[config.mk]
export PLATFORM = asap7
export DESIGN_NAME = match_controller
export DESIGN_NICKNAME = d
export VERILOG_FILES = /design/src/rtl/pong_pkg.sv /design/src/rtl/ms_tick_gen.sv /design/src/rtl/match_controller.sv
export SDC_FILE = /design/constraint.sdc
export NUM_CORES = 1
export LEC_CHECK = 0
export ABC_AREA = 0
export BUFFER_PORTS_ARGS = -buffer_cell BUFx2_ASAP7_75t_R
export CAP_MARGIN = 20
export CORE_AREA = 2 2 10.1 13.4
export CORNER = BC
export CTS_CLUSTER_DIAMETER = 40
export CTS_CLUSTER_SIZE = 25
export DETAILED_ROUTE_END_ITERATION = 8
export DIE_AREA = 0 0 12.1 15.4
export GPL_ROUTABILITY_DRIVEN = 0
export PLACE_DENSITY = 0.58
export SLEW_MARGIN = 10
export SYNTH_ARGS = -nofsm -noshare
export SYNTH_HDL_FRONTEND = slang
export SYNTH_SLANG_ARGS = --single-unit
[constraint.sdc]
# times in ps, capacitances in fF
create_clock -name clk_0 -period 195 [get_ports clk_0]
set_input_delay 29.25 -clock clk_0 [delete_from_list [all_inputs] [get_ports clk_0]]
set_output_delay 29.25 -clock clk_0 [all_outputs]
set_load 1 [all_outputs]
[src/rtl/pong_pkg.sv]
// Shared types and constants for the Pong game-flow blocks.
// Contents:
//   match_state_t           - match sequencer state encoding (3-bit)
//   SCORE_W / SCORE_MAX     - score width and saturation value
//   DIR_LEFT / DIR_RIGHT    - serve direction encodings
//   score_inc()             - saturating score increment
package pong_pkg;

  localparam int SCORE_W = 4;
  localparam logic [SCORE_W-1:0] SCORE_MAX = 4'd15;

  localparam logic DIR_LEFT  = 1'b0;
  localparam logic DIR_RIGHT = 1'b1;

  typedef enum logic [2:0] {
    ST_IDLE        = 3'd0,
    ST_SERVE_WAIT  = 3'd1,
    ST_RALLY       = 3'd2,
    ST_POINT_PAUSE = 3'd3,
    ST_GAME_OVER   = 3'd4
  } match_state_t;

  // Scores stick at SCORE_MAX rather than wrapping to zero.
  function automatic logic [SCORE_W-1:0] score_inc(input logic [SCORE_W-1:0] s);
    return (s == SCORE_MAX) ? s : s + 1'b1;
  endfunction

endpackage

[src/rtl/ms_tick_gen.sv]
// Millisecond tick generator.
// Ports:
//   clk_0 - system clock
//   rst   - synchronous active-high reset
//   clr   - synchronous restart of the prescaler (count returns to 0)
//   tick  - one-cycle pulse when the prescaler wraps (every CLK_FREQ_HZ/1000 cycles)
module ms_tick_gen #(
  parameter int CLK_FREQ_HZ = 25_175_000
) (
  input  logic clk_0,
  input  logic rst,
  input  logic clr,
  output logic tick
);

  localparam int DIV   = (CLK_FREQ_HZ / 1000 < 1) ? 1 : CLK_FREQ_HZ / 1000;
  localparam int CNT_W = (DIV > 1) ? $clog2(DIV) : 1;
  localparam logic [CNT_W-1:0] CNT_LAST = CNT_W'(DIV - 1);

  logic [CNT_W-1:0] cnt;

  always_ff @(posedge clk_0) begin
    if (rst || clr) begin
      cnt <= '0;
    end else if (cnt == CNT_LAST) begin
      cnt <= '0;
    end else begin
      cnt <= cnt + 1'b1;
    end
  end

  assign tick = (cnt == CNT_LAST);

endmodule

[src/rtl/match_controller.sv]
// Pong match sequencer: owns match state, both scores, serve timing and
// game-over detection. Gates ball motion and drives the AI opponent's
// reset_game / sq_missed inputs.
// Ports:
//   clk_0, rst              - clock, synchronous active-high reset
//   start_btn               - synchronised start button (rising edge used)
//   miss_left, miss_right   - ball left the field on that side (RALLY only)
//   score_p1, score_p2      - 4-bit saturating scores
//   reset_game, sq_missed   - recentre request / rally-over flag
//   ball_enable             - ball may move
//   serve_launch, serve_dir - one-cycle serve pulse and its direction
//   game_over, winner       - match finished, winner (0 = P1, 1 = P2)
// Build option: define MATCH_WIN_BY_TWO_EN to require a two-point lead to win.
module match_controller
  import pong_pkg::*;
#(
  parameter int CLK_FREQ_HZ    = 25_175_000,
  parameter int WIN_SCORE      = 11,
  parameter int SERVE_DELAY_MS = 1000,
  parameter int POINT_PAUSE_MS = 750
) (
  input  logic               clk_0,
  input  logic               rst,
  input  logic               start_btn,
  input  logic               miss_left,
  input  logic               miss_right,
  output logic [SCORE_W-1:0] score_p1,
  output logic [SCORE_W-1:0] score_p2,
  output logic               reset_game,
  output logic               sq_missed,
  output logic               ball_enable,
  output logic               serve_launch,
  output logic               serve_dir,
  output logic               game_over,
  output logic               winner
);

  localparam int MS_MAX = (SERVE_DELAY_MS > POINT_PAUSE_MS) ? SERVE_DELAY_MS : POINT_PAUSE_MS;
  localparam int MS_W   = $clog2(MS_MAX + 2);
  localparam logic [MS_W-1:0]    SERVE_MS = MS_W'(SERVE_DELAY_MS);
  localparam logic [MS_W-1:0]    PAUSE_MS = MS_W'(POINT_PAUSE_MS);
  localparam logic [SCORE_W-1:0] WIN      = SCORE_W'(WIN_SCORE);

  match_state_t    state;
  logic            start_q;
  logic            start_edge;
  logic            any_miss;
  logic            tick;
  logic            state_chg;
  logic            match_end;
  logic            p2_wins;
  logic [MS_W-1:0] ms_cnt;

  assign start_edge = start_btn & ~start_q;
  assign any_miss   = miss_left | miss_right;

  // Flags the cycle whose clock edge changes state, so the prescaler and the
  // ms counter both start from zero on the first cycle of the new state.
  always_comb begin
    state_chg = 1'b0;
    unique case (state)
      ST_IDLE:        state_chg = start_edge;
      ST_SERVE_WAIT:  state_chg = (ms_cnt == SERVE_MS);
      ST_RALLY:       state_chg = any_miss;
      ST_POINT_PAUSE: state_chg = (ms_cnt == PAUSE_MS);
      ST_GAME_OVER:   state_chg = start_edge;
      default:        state_chg = 1'b0;
    endcase
  end

  ms_tick_gen #(
    .CLK_FREQ_HZ(CLK_FREQ_HZ)
  ) u_ms_tick (
    .clk_0(clk_0),
    .rst  (rst),
    .clr  (state_chg),
    .tick (tick)
  );

`ifdef MATCH_WIN_BY_TWO_EN
  logic       last_let;
  logic [4:0] p1_ext;
  logic [4:0] p2_ext;

  // Remembers whether the rally that led into the current pause was a let;
  // a saturated 15:15 tie is only broken off after such a pause.
  always_ff @(posedge clk_0) begin
    if (rst) begin
      last_let <= 1'b0;
    end else if (state == ST_RALLY && any_miss) begin
      last_let <= miss_left & miss_right;
    end
  end

  assign p1_ext = {1'b0, score_p1};
  assign p2_ext = {1'b0, score_p2};

  always_comb begin
    match_end = ((score_p1 >= WIN) && (p1_ext >= p2_ext + 5'd2)) ||
                ((score_p2 >= WIN) && (p2_ext >= p1_ext + 5'd2)) ||
                (((score_p1 == SCORE_MAX) || (score_p2 == SCORE_MAX)) && (score_p1 != score_p2)) ||
                ((score_p1 == SCORE_MAX) && (score_p2 == SCORE_MAX) && last_let);
    p2_wins   = (score_p2 > score_p1);
  end
`else
  always_comb begin
    match_end = (score_p1 >= WIN) || (score_p2 >= WIN);
    p2_wins   = (score_p2 >= WIN);
  end
`endif

  always_ff @(posedge clk_0) begin
    if (rst) begin
      state        <= ST_IDLE;
      score_p1     <= '0;
      score_p2     <= '0;
      reset_game   <= 1'b1;
      sq_missed    <= 1'b0;
      ball_enable  <= 1'b0;
      serve_launch <= 1'b0;
      serve_dir    <= DIR_LEFT;
      game_over    <= 1'b0;
      winner       <= 1'b0;
      start_q      <= 1'b0;
      ms_cnt       <= '0;
    end else begin
      start_q      <= start_btn;
      serve_launch <= 1'b0;

      if (state_chg) begin
        ms_cnt <= '0;
      end else if (tick && ms_cnt != '1) begin
        ms_cnt <= ms_cnt + 1'b1;
      end

      unique case (state)
        ST_IDLE: begin
          reset_game  <= 1'b1;
          ball_enable <= 1'b0;
          if (start_edge) begin
            state     <= ST_SERVE_WAIT;
            score_p1  <= '0;
            score_p2  <= '0;
            serve_dir <= DIR_RIGHT;
          end
        end

        ST_SERVE_WAIT: begin
          // reset_game was raised on the way in, so it lasts one cycle.
          reset_game  <= 1'b0;
          ball_enable <= 1'b0;
          if (ms_cnt == SERVE_MS) begin
            state        <= ST_RALLY;
            serve_launch <= 1'b1;
            ball_enable  <= 1'b1;
          end
        end

        ST_RALLY: begin
          ball_enable <= 1'b1;
          if (any_miss) begin
            if (miss_left && !miss_right) begin
              score_p2  <= score_inc(score_p2);
              serve_dir <= DIR_LEFT;
            end else if (miss_right && !miss_left) begin
              score_p1  <= score_inc(score_p1);
              serve_dir <= DIR_RIGHT;
            end
            state       <= ST_POINT_PAUSE;
            ball_enable <= 1'b0;
            sq_missed   <= 1'b1;
          end
        end

        ST_POINT_PAUSE: begin
          ball_enable <= 1'b0;
          if (ms_cnt == PAUSE_MS) begin
            sq_missed  <= 1'b0;
            reset_game <= 1'b1;
            if (match_end) begin
              state     <= ST_GAME_OVER;
              game_over <= 1'b1;
              winner    <= p2_wins;
            end else begin
              state <= ST_SERVE_WAIT;
            end
          end
        end

        ST_GAME_OVER: begin
          reset_game  <= 1'b1;
          ball_enable <= 1'b0;
          if (start_edge) begin
            state     <= ST_SERVE_WAIT;
            score_p1  <= '0;
            score_p2  <= '0;
            game_over <= 1'b0;
            winner    <= 1'b0;
            serve_dir <= DIR_RIGHT;
          end
        end

        default: state <= ST_IDLE;
      endcase
    end
  end

endmodule

==> flow_summary.toml, run 1 <==
[critical_path]
worst_path_max_delay_cell = "DFFHQNx1"
worst_setup_path_end_kind = "register"
cp-start-kind = "register"
critPathTopFamily = "simple AND/OR/NAND/NOR gates"
criticalPathCategory = "register to register"
slowest_delay_ps = 39
arrival_ps = 233
worst-path-max-fanout = 5
cp.required_ps = 238
crit_chain = "BUFx3, OR2x2, BUFx6f, OR3x1, OR5x1, OR4x1, AND3x1"
worst-path-buf-inv = 2

[route]
dr.pass1.iters = 4
top_layer = "M5"
post_drt_wl_per_cell_um = 1.637
vias = 2752
post-route-drc-count = 0
viasPerCell = 6.370
routed-wl-m3_um = 380
antenna_left = 0
drt_iter0_markers = 87
wl_um = 707
wl_m4_um = 33
drt-m2-wl_um = 276

[timing]
finalWorstSetupSlack_ps = 5.092
rsz0062_at_grt = "no"
setup_viol = 0
max_freq_mhz = 5266
finalSetupTns_ps = 0
fin_skew_ps = 3.473
final-hold-violation-count = 0
drv_slew = 0
tightest_slew_ps = 64.11
layout_min_cycle_time_ps = 189.9
maxSlewHeadroom = 0.7997
timing.final.crit_share = 0.9739

[floorplanning]
num_rows = 41
chipWidth_um = 12.10
start_util = 0.3940
die_h_um = 15.40
die-area_um2 = 186.3
io_pins = 20
core_area_um2 = 89.07

[power]
power_leakage_nw = 30.55
power.density_nw_per_um2 = 21600
peakVddDrop_mv = 5.728

[clock_network]
clock_path_buffers = 2
htree_levels = 2
cts_hold_buf = 0
root_buffer = "BUFx4"
numCtsBuffers = 5
clk_pin_slew_ps = 20
cts_sinks = 44
tritoncts = "built"
clock_latency_ps = 44

[finish]
final_cell_mix = "BUFx3 (48), DFFHQNx1 (41), INVx1 (33), NAND2x1 (23), BUFx2 (21)"
fill_cells = 496
drive_gt1_frac = 0.4171
final_common_cell = "BUFx3"
area_growth_pct = 24.14
nets = 354
diodes = 0
fin_area_um2 = 43.57

[global_routing]
grt_pass1_vias = 2568
overflow = 0
grt_start_max_net_pins = 14
grt_pass1_wl_um = 1181
grt.total_usage = 0.04721

[run_status]
status = "finished clean"

[placed_design]
place_ws_ps = -4.169
post_dp_cell_area_um2 = 42.70
numPortBuffers = 19
place_hpwl_um = 566.1

[yosys]
post_synth.cell_area_avg_um2 = 0.1244
synth_nets = 287
netlist-cell-type-count = 36
synth_area_um2 = 35.09
ys.warnings.count = 1
synth_flop_cell = "DFFHQNx1"
ys_ff_latch = 44
synth_cells = 282
synthArstFlopShare = 0
ys_seq_area_frac = 0.3656

[hold_path]
hp-class = "primary input to register"

[run]
cap_violations = 0
per-layer routing:
metal | track usage | vias up
M6 | 0 | 0
M3 | 0.1031 | 105
M4 | 0.01326 | 15
M1 | - | 1131
M5 | 0.01466 | 0
M7 | 0 | -
M2 | 0.09641 | 1501
repair_timing:
action | in CTS | in global routing
gates resized for setup | 0 | 1
endpoints found under the setup margin | 6 | 12
setup buffers | 0 | 1
pin swaps | 5 | 4
gates cloned | 0 | 0
Yosys cell counts (2+ instances only):
library cell / instances / area [um^2]
AO21x1: 8 / 0.6998
OAI21x1: 9 / 1.050
OA21x2: 16 / 1.633
NAND2x1: 23 / 2.012
OR4x1: 8 / 0.8165
AND4x1: 5 / 0.5103
NOR2x1: 10 / 0.8748
OR5x1: 10 / 1.166
AO22x1: 2 / 0.2624
OA211x2: 10 / 1.166
AOI21x1: 8 / 0.9331
BUFx2: 8 / 0.5832
OR2x4: 2 / 0.2333
OR3x1: 17 / 1.487
AO32x1: 2 / 0.2333
OR2x2: 12 / 1.050
DFFHQNx1: 44 / 12.83
AND3x1: 19 / 1.662
AND2x2: 10 / 0.8748
NOR3x1: 5 / 0.8019
AND5x1: 4 / 0.4666
INVx1: 35 / 1.531
OR3x4: 2 / 0.2624
cells by family (layout without fill, tap and decap cells):
group	after synthesis	after routing	synth area share
AO/OA/AOI/OAI	59	59	0.1894
XOR/XNOR	3	3	0.01413
AND/OR/NAND/NOR	131	131	0.3639
buffers and inverters	45	113	0.06689
flip-flops	44	44	0.3656
state kept, by name (all words and copies together), names as in the netlist, 3 cells and up:
signal and flops:
u_ms_tick.cnt 15, score_p2 4, score_p1 4, ms_cnt 10, state 3
worst reg2reg max path: stages, from the launching register on:
cell,delay [ps]
DFFHQNx1,39
BUFx3,17
OR2x2,19
BUFx6f,13
OR3x1,20
OR5x1,38
OR4x1,30
AND3x1,13
per-stage QoR:
| stage | std cells | hold slack (ps) | util | power [mW] |
|---|---|---|---|---|
| detailed placement | 423 | 45.22 | 0.4795 | 0.7479 |
| global route | 432 | 0.3080 | 0.4891 | 0.9698 |
| global placement | 423 | 44.93 | 0.4795 | 0.7475 |
| finish | 432 | 1.945 | 0.4891 | 0.9412 |
| CTS | 431 | 0.6849 | 0.4880 | 0.9366 |
| floorplan | 282 | 32.21 | - | 0.6581 |
power breakdown:
group	switching [mW]	internal, mW	leakage (nW)
Sequential	0.0204	0.378	7.32
Clock	0.120	0.0792	0.549
Combinational	0.171	0.173	22.7
final cells by class:
cell class	count	area (um^2)	area share
multi-input cells	193	19.96	0.4582
clock buffers	7	0.6561	0.01506
well taps	82	2.391	0.05489
clock inverters	1	0.1021	0.002343
inverters	35	1.560	0.03581
repair buffers	70	6.022	0.1382
flip-flops and latches	44	12.87	0.2955
worst paths after layout:
kind	end	cells after the start	slack (ps)	from
max	ms_cnt[3]	7	5	u_ms_tick.cnt[2]
min	start_q	2	2	start_btn
max reg2reg	ms_cnt[3]	7	5	u_ms_tick.cnt[2]
min reg2reg	score_p2[3]	1	46	score_p2[3]
No activity file was read; power rests on OpenSTA's default activity.
==> run 2, diff against run 1 <==
--- a/config.mk
+++ b/config.mk
@@ -8,12 +8,12 @@
 export ABC_AREA = 0
 export BUFFER_PORTS_ARGS = -buffer_cell BUFx2_ASAP7_75t_R
 export CAP_MARGIN = 20
-export CORE_AREA = 2 2 10.1 13.4
+export CORE_AREA = 1 1 9.1 12.4
 export CORNER = BC
 export CTS_CLUSTER_DIAMETER = 40
 export CTS_CLUSTER_SIZE = 25
 export DETAILED_ROUTE_END_ITERATION = 8
-export DIE_AREA = 0 0 12.1 15.4
+export DIE_AREA = 0 0 10.1 13.4
 export GPL_ROUTABILITY_DRIVEN = 0
 export PLACE_DENSITY = 0.58
 export SLEW_MARGIN = 10
==> flow_summary.toml, run 2 (synthesis gave the netlist of run 1 again) <==
[run_status]
status = "finished clean"

[power]
power.density_nw_per_um2 = 21880
power_leakage_nw = 30.28
peakVddDrop_mv = 5.228
power.net_switching_mw = 0.3048
comb_power_share = 0.362
clkPwrFrac = 0.217
swShare = 0.3197
p_int_mw = 0.6484
p_seq_frac = 0.421

[critical_path]
cp-start-kind = "register"
timing.rr.end = "u_ms_tick.cnt[14]"
startpoint = "u_ms_tick.cnt[4]"
worst_setup_path_end_kind = "register"
cp.required_ps = 233
criticalPathCategory = "register to register"
worstRegToRegCells = 5
rr_startpoint = "u_ms_tick.cnt[4]"
reg2reg_slack_ps = 2
arrival_ps = 231
worst-path-max-fanout = 6

[finish]
final_cell_mix = "BUFx3 (46), DFFHQNx1 (41), INVx1 (33), NAND2x1 (23), BUFx2 (20)"
largest_reg_flops = 15
fin_cells = 431
area_growth_pct = 24.14
nets = 353
reg_top3 = "u_ms_tick.cnt: 15 flops, ms_cnt: 10 flops"
final_common_cell = "BUFx3"
diodes = 0
top_register = "u_ms_tick.cnt"
drive_gt1_frac = 0.4155

[global_routing]
overflow = 0
grt_pass1_wl_um = 1145
grt_start_max_net_pins = 14
grt.total_usage = 0.06563
grt_pass1_vias = 2611

[hold_path]
hold_path_end = "start_q"
whs_path_depth = 2
hp-start = "start_btn"
hp-class = "primary input to register"

[clock_network]
htree_levels = 2
clock_path_buffers = 2
numCtsBuffers = 5
cts_setup_buffers = 0
cts_sinks = 44
tritoncts = "built"
clk_pin_slew_ps = 20
cts_hold_buf = 0
clock_latency_ps = 43
root_buffer = "BUFx4"

[timing]
final-hold-violation-count = 0
max_freq_mhz = 5183
layout_min_cycle_time_ps = 193.0
holdWs_ps = 1.507
tightest_slew_ps = 62.31
timing.final.crit_share = 0.9895
fin_skew_ps = 2.696
rsz0062_at_grt = "yes"
drv_slew = 0
maxSlewHeadroom = 0.8053
setup_viol = 0

[floorplanning]
chipWidth_um = 10.10
io_pins = 20
core_area_um2 = 89.07
die-area_um2 = 135.3
num_rows = 41
die_h_um = 13.40
start_util = 0.3940

[route]
dr.pass1.iters = 4
wl_um = 693
post-route-drc-count = 0
antenna_left = 0
viasPerCell = 6.239
drt_iter0_markers = 84
post_drt_wl_per_cell_um = 1.608
vias = 2689

[placed_design]
numPortBuffers = 19
place_hpwl_um = 544.6
dp.cells = 423

[run]
cap_violations = 0
run 2: changes by cell type in the layout (fill, tap and decap cells not counted):
cell / before / now
BUFx2: 21 / 20
BUFx3: 48 / 46
BUFx4f: 0 / 3
INVx5: 1 / 0
run 2: critical path, cell delays in order (launching register included):
cell,delay (ps)
DFFHQNx1,40
OR5x1,37
OR5x2,44
OR5x1,38
XNOR2x1,13
AND2x4,14
run 2: per-layer routing:
layer,wire [um],part of all wire,global-route usage,vias up
M1,-,-,-,1128
M2,257,0.37,0.1285,1440
M3,379,0.55,0.1487,105
M4,41,0.059,0.01808,16
M5,15,0.022,0.02060,0
M6,0,0,0,0
M7,0,0,0,-
run 2: how the worst max path moves through the flow:
| stage | to | slack (ps) | depth (start not counted) |
|---|---|---|---|
| final | u_ms_tick.cnt[14] | 2 | 5 |
| after floorplan | u_ms_tick.cnt[12] | -18 | 5 |
| after detailed placement | ms_cnt[4] | -3 | 6 |
| after global placement | u_ms_tick.cnt[12] | -2 | 5 |
| after CTS | u_ms_tick.cnt[12] | 0.1 | 5 |
| after global routing | u_ms_tick.cnt[14] | -3 | 5 |
run 2: per-stage QoR:
stage	setup TNS, ps	util	total power [mW]	instance area [um^2]	setup WS [ps]
final	0	0.4891	0.9532	43.57	2.047
after global routing	-5.941	0.4891	0.9840	43.57	-2.869
after CTS	0	0.4880	0.9526	43.46	0.1228
after detailed placement	-19.76	0.4788	0.7552	42.65	-3.066
after global placement	-10.97	0.4788	0.7543	42.65	-2.189
after floorplan	-60.83	-	0.6581	35.21	-17.98
run 2: final cells by class:
class	instances	area, um^2
tap	82	2.391
clock buffer	8	0.8165
sequential	44	12.87
timing repair buffer	69	5.963
inverter	35	1.560
fill	497	45.50
multi-input combinational	193	19.96
run 2: what timing repair did:
action                     in CTS  in global routing
gates resized for setup         0                  3
setup endpoints to repair       1                 17
pin swaps                       1                  9
run 2: power by group through the flow:
stage | registers (mW) | logic, mW | clock network [mW]
after floorplan | 0.403 | 0.255 | 0
after global placement | 0.414 | 0.341 | 0
after detailed placement | 0.413 | 0.342 | 0
after CTS | 0.400 | 0.342 | 0.210
after global routing | 0.403 | 0.361 | 0.220
final | 0.401 | 0.345 | 0.207
==> run 3, diff against run 2 <==
--- a/config.mk
+++ b/config.mk
@@ -15,7 +15,7 @@
 export DETAILED_ROUTE_END_ITERATION = 8
 export DIE_AREA = 0 0 10.1 13.4
 export GPL_ROUTABILITY_DRIVEN = 0
-export PLACE_DENSITY = 0.58
+export PLACE_DENSITY = 0.62
 export SLEW_MARGIN = 10
 export SYNTH_ARGS = -nofsm -noshare
 export SYNTH_HDL_FRONTEND = slang
==> flow_summary.toml, run 3 (synthesis gave the netlist of run 1 again) <==
[power]
power.density_nw_per_um2 = 21510
power.net_switching_mw = 0.2988
p_int_mw = 0.6442
total_power_mw = 0.9431
swShare = 0.3169
comb_power_share = 0.368
p_seq_frac = 0.423
clkPwrFrac = 0.209
power_leakage_nw = 30.86
peakVddDrop_mv = 5.338

[placed_design]
place_hpwl_um = 544.8
numPortBuffers = 19
dp.cells = 424
post_dp_cell_area_um2 = 42.91
place_ws_ps = -4.370

[critical_path]
reg2reg_slack_ps = 5
arrival_ps = 225
startpoint = "u_ms_tick.cnt[0]"
timing.rr.end = "ms_cnt[4]"
cp.required_ps = 230
worst-path-max-fanout = 5
worst_setup_path_end_kind = "register"
rr_startpoint = "u_ms_tick.cnt[0]"
cp-start-kind = "register"
criticalPathCategory = "register to register"
worstRegToRegCells = 6
critPathCapture = "ms_cnt[4]"

[timing]
max_freq_mhz = 5266
rsz0062_at_grt = "no"
timing.final.crit_share = 0.9739
final-hold-violation-count = 0
fin_skew_ps = 3.121
layout_min_cycle_time_ps = 189.9
tightest_slew_ps = 59.46
finalWorstSetupSlack_ps = 5.090
drv_slew = 0
maxSlewHeadroom = 0.8142
setup_viol = 0

[route]
dr.pass1.iters = 4
wl_um = 664
vias = 2635
antenna_left = 0
post-route-drc-count = 0
post_drt_wl_per_cell_um = 1.533
drt_iter0_markers = 72
viasPerCell = 6.085

[finish]
area_growth_pct = 24.93
fin_area_um2 = 43.84
diodes = 0
top_register = "u_ms_tick.cnt"
final_common_cell = "BUFx3"
final_cell_mix = "BUFx3 (47), DFFHQNx1 (42), INVx1 (33), NAND2x1 (22), BUFx2 (21)"
nets = 355
drive_gt1_frac = 0.4217
largest_reg_flops = 15
reg_top3 = "u_ms_tick.cnt: 15 flops, ms_cnt: 10 flops"
fin_cells = 433

[global_routing]
grt.total_usage = 0.06395
grt.m2_usage = 0.1211
grt_pass1_vias = 2559
grt_busiest_layer = "M3"
grtUsagem3 = 0.1494
overflow = 0
grt_start_max_net_pins = 13
globalRoutem4Util = 0.01778
grt_pass1_wl_um = 1125

[floorplanning]
io_pins = 20
num_rows = 41
core_area_um2 = 89.07
chipWidth_um = 10.10
die_h_um = 13.40
start_util = 0.3940
die-area_um2 = 135.3

[clock_network]
clock_path_buffers = 2
htree_levels = 2
tritoncts = "built"
cts_sinks = 44
numCtsBuffers = 5
clock_latency_ps = 43
clk_pin_slew_ps = 19
cts_hold_buf = 0
root_buffer = "BUFx4"

[hold_path]
whs_path_depth = 2
hp-class = "primary input to register"

[run_status]
status = "finished clean"

[run]
cap_violations = 0
## run 3: cell count changes in the layout (fill, tap and decap cells not counted)
cell / previous run / this run
NAND2x2: 0 / 1
BUFx2: 20 / 21
NAND2x1: 23 / 22
OR3x2: 1 / 2
DFFHQNx1: 41 / 42
BUFx6f: 3 / 5
DFFHQNx2: 3 / 2
OR3x1: 16 / 15
BUFx3: 46 / 47
BUFx4f: 3 / 1
## run 3: per-stage QoR
stage / TNS (ps) / util / hold WS (ps)
floorplan: -60.83 / - / 32.21
global placement: -8.707 / 0.4817 / 44.99
detailed placement: -16.19 / 0.4817 / 45.55
CTS: 0 / 0.4904 / 0.9404
global route: 0 / 0.4922 / 0.1795
finish: 0 / 0.4922 / 1.659
## run 3: power groups by stage
stage                     Combinational (mW)  Sequential (mW)  Clock (mW)
after global routing                   0.363            0.400       0.211
after floorplan                        0.255            0.403           0
after detailed placement               0.348            0.413           0
after global placement                 0.347            0.412           0
final                                  0.347            0.399       0.197
after CTS                              0.349            0.399       0.202
## run 3: critical path, cell delays in order, from the launching register on
cell and delay, ps:
DFFHQNx2 43, BUFx3 17, INVx1 8, OR5x1 40
OR4x1 39, OAI21x1 13, OA211x2 21
## run 3: area by class of cell
type,count,area (um^2)
multi-input cells,193,20.03
clock buffers,8,0.7727
flip-flops and latches,44,12.86
repair buffers,71,6.226
well taps,82,2.391
fillers,467,45.23
inverters,35,1.560
## run 3: worst min-delay path by stage
stage / start / endpoint / slack (ps)
2_1_floorplan: start_btn / start_q / 32
3_3_place_gp: score_p2[3] / score_p2[3] / 45
3_5_place_dp: score_p2[3] / score_p2[3] / 46
4_1_cts: start_btn / start_q / 0.9
5_1_grt: start_btn / start_q / 0.2
6_report: start_btn / start_q / 2
## run 3: metal layers
layer | wire length, um | share of wire
M5 | 15 | 0.023
M4 | 37 | 0.056
M2 | 233 | 0.35
M6 | 0 | 0
M7 | 0 | 0
M3 | 378 | 0.57
## run 3: timing repair
action | in CTS | in global routing
setup endpoints to repair | 3 | 8
resized for setup | 0 | 2
setup buffers | 0 | 1
pin swaps | 3 | 8
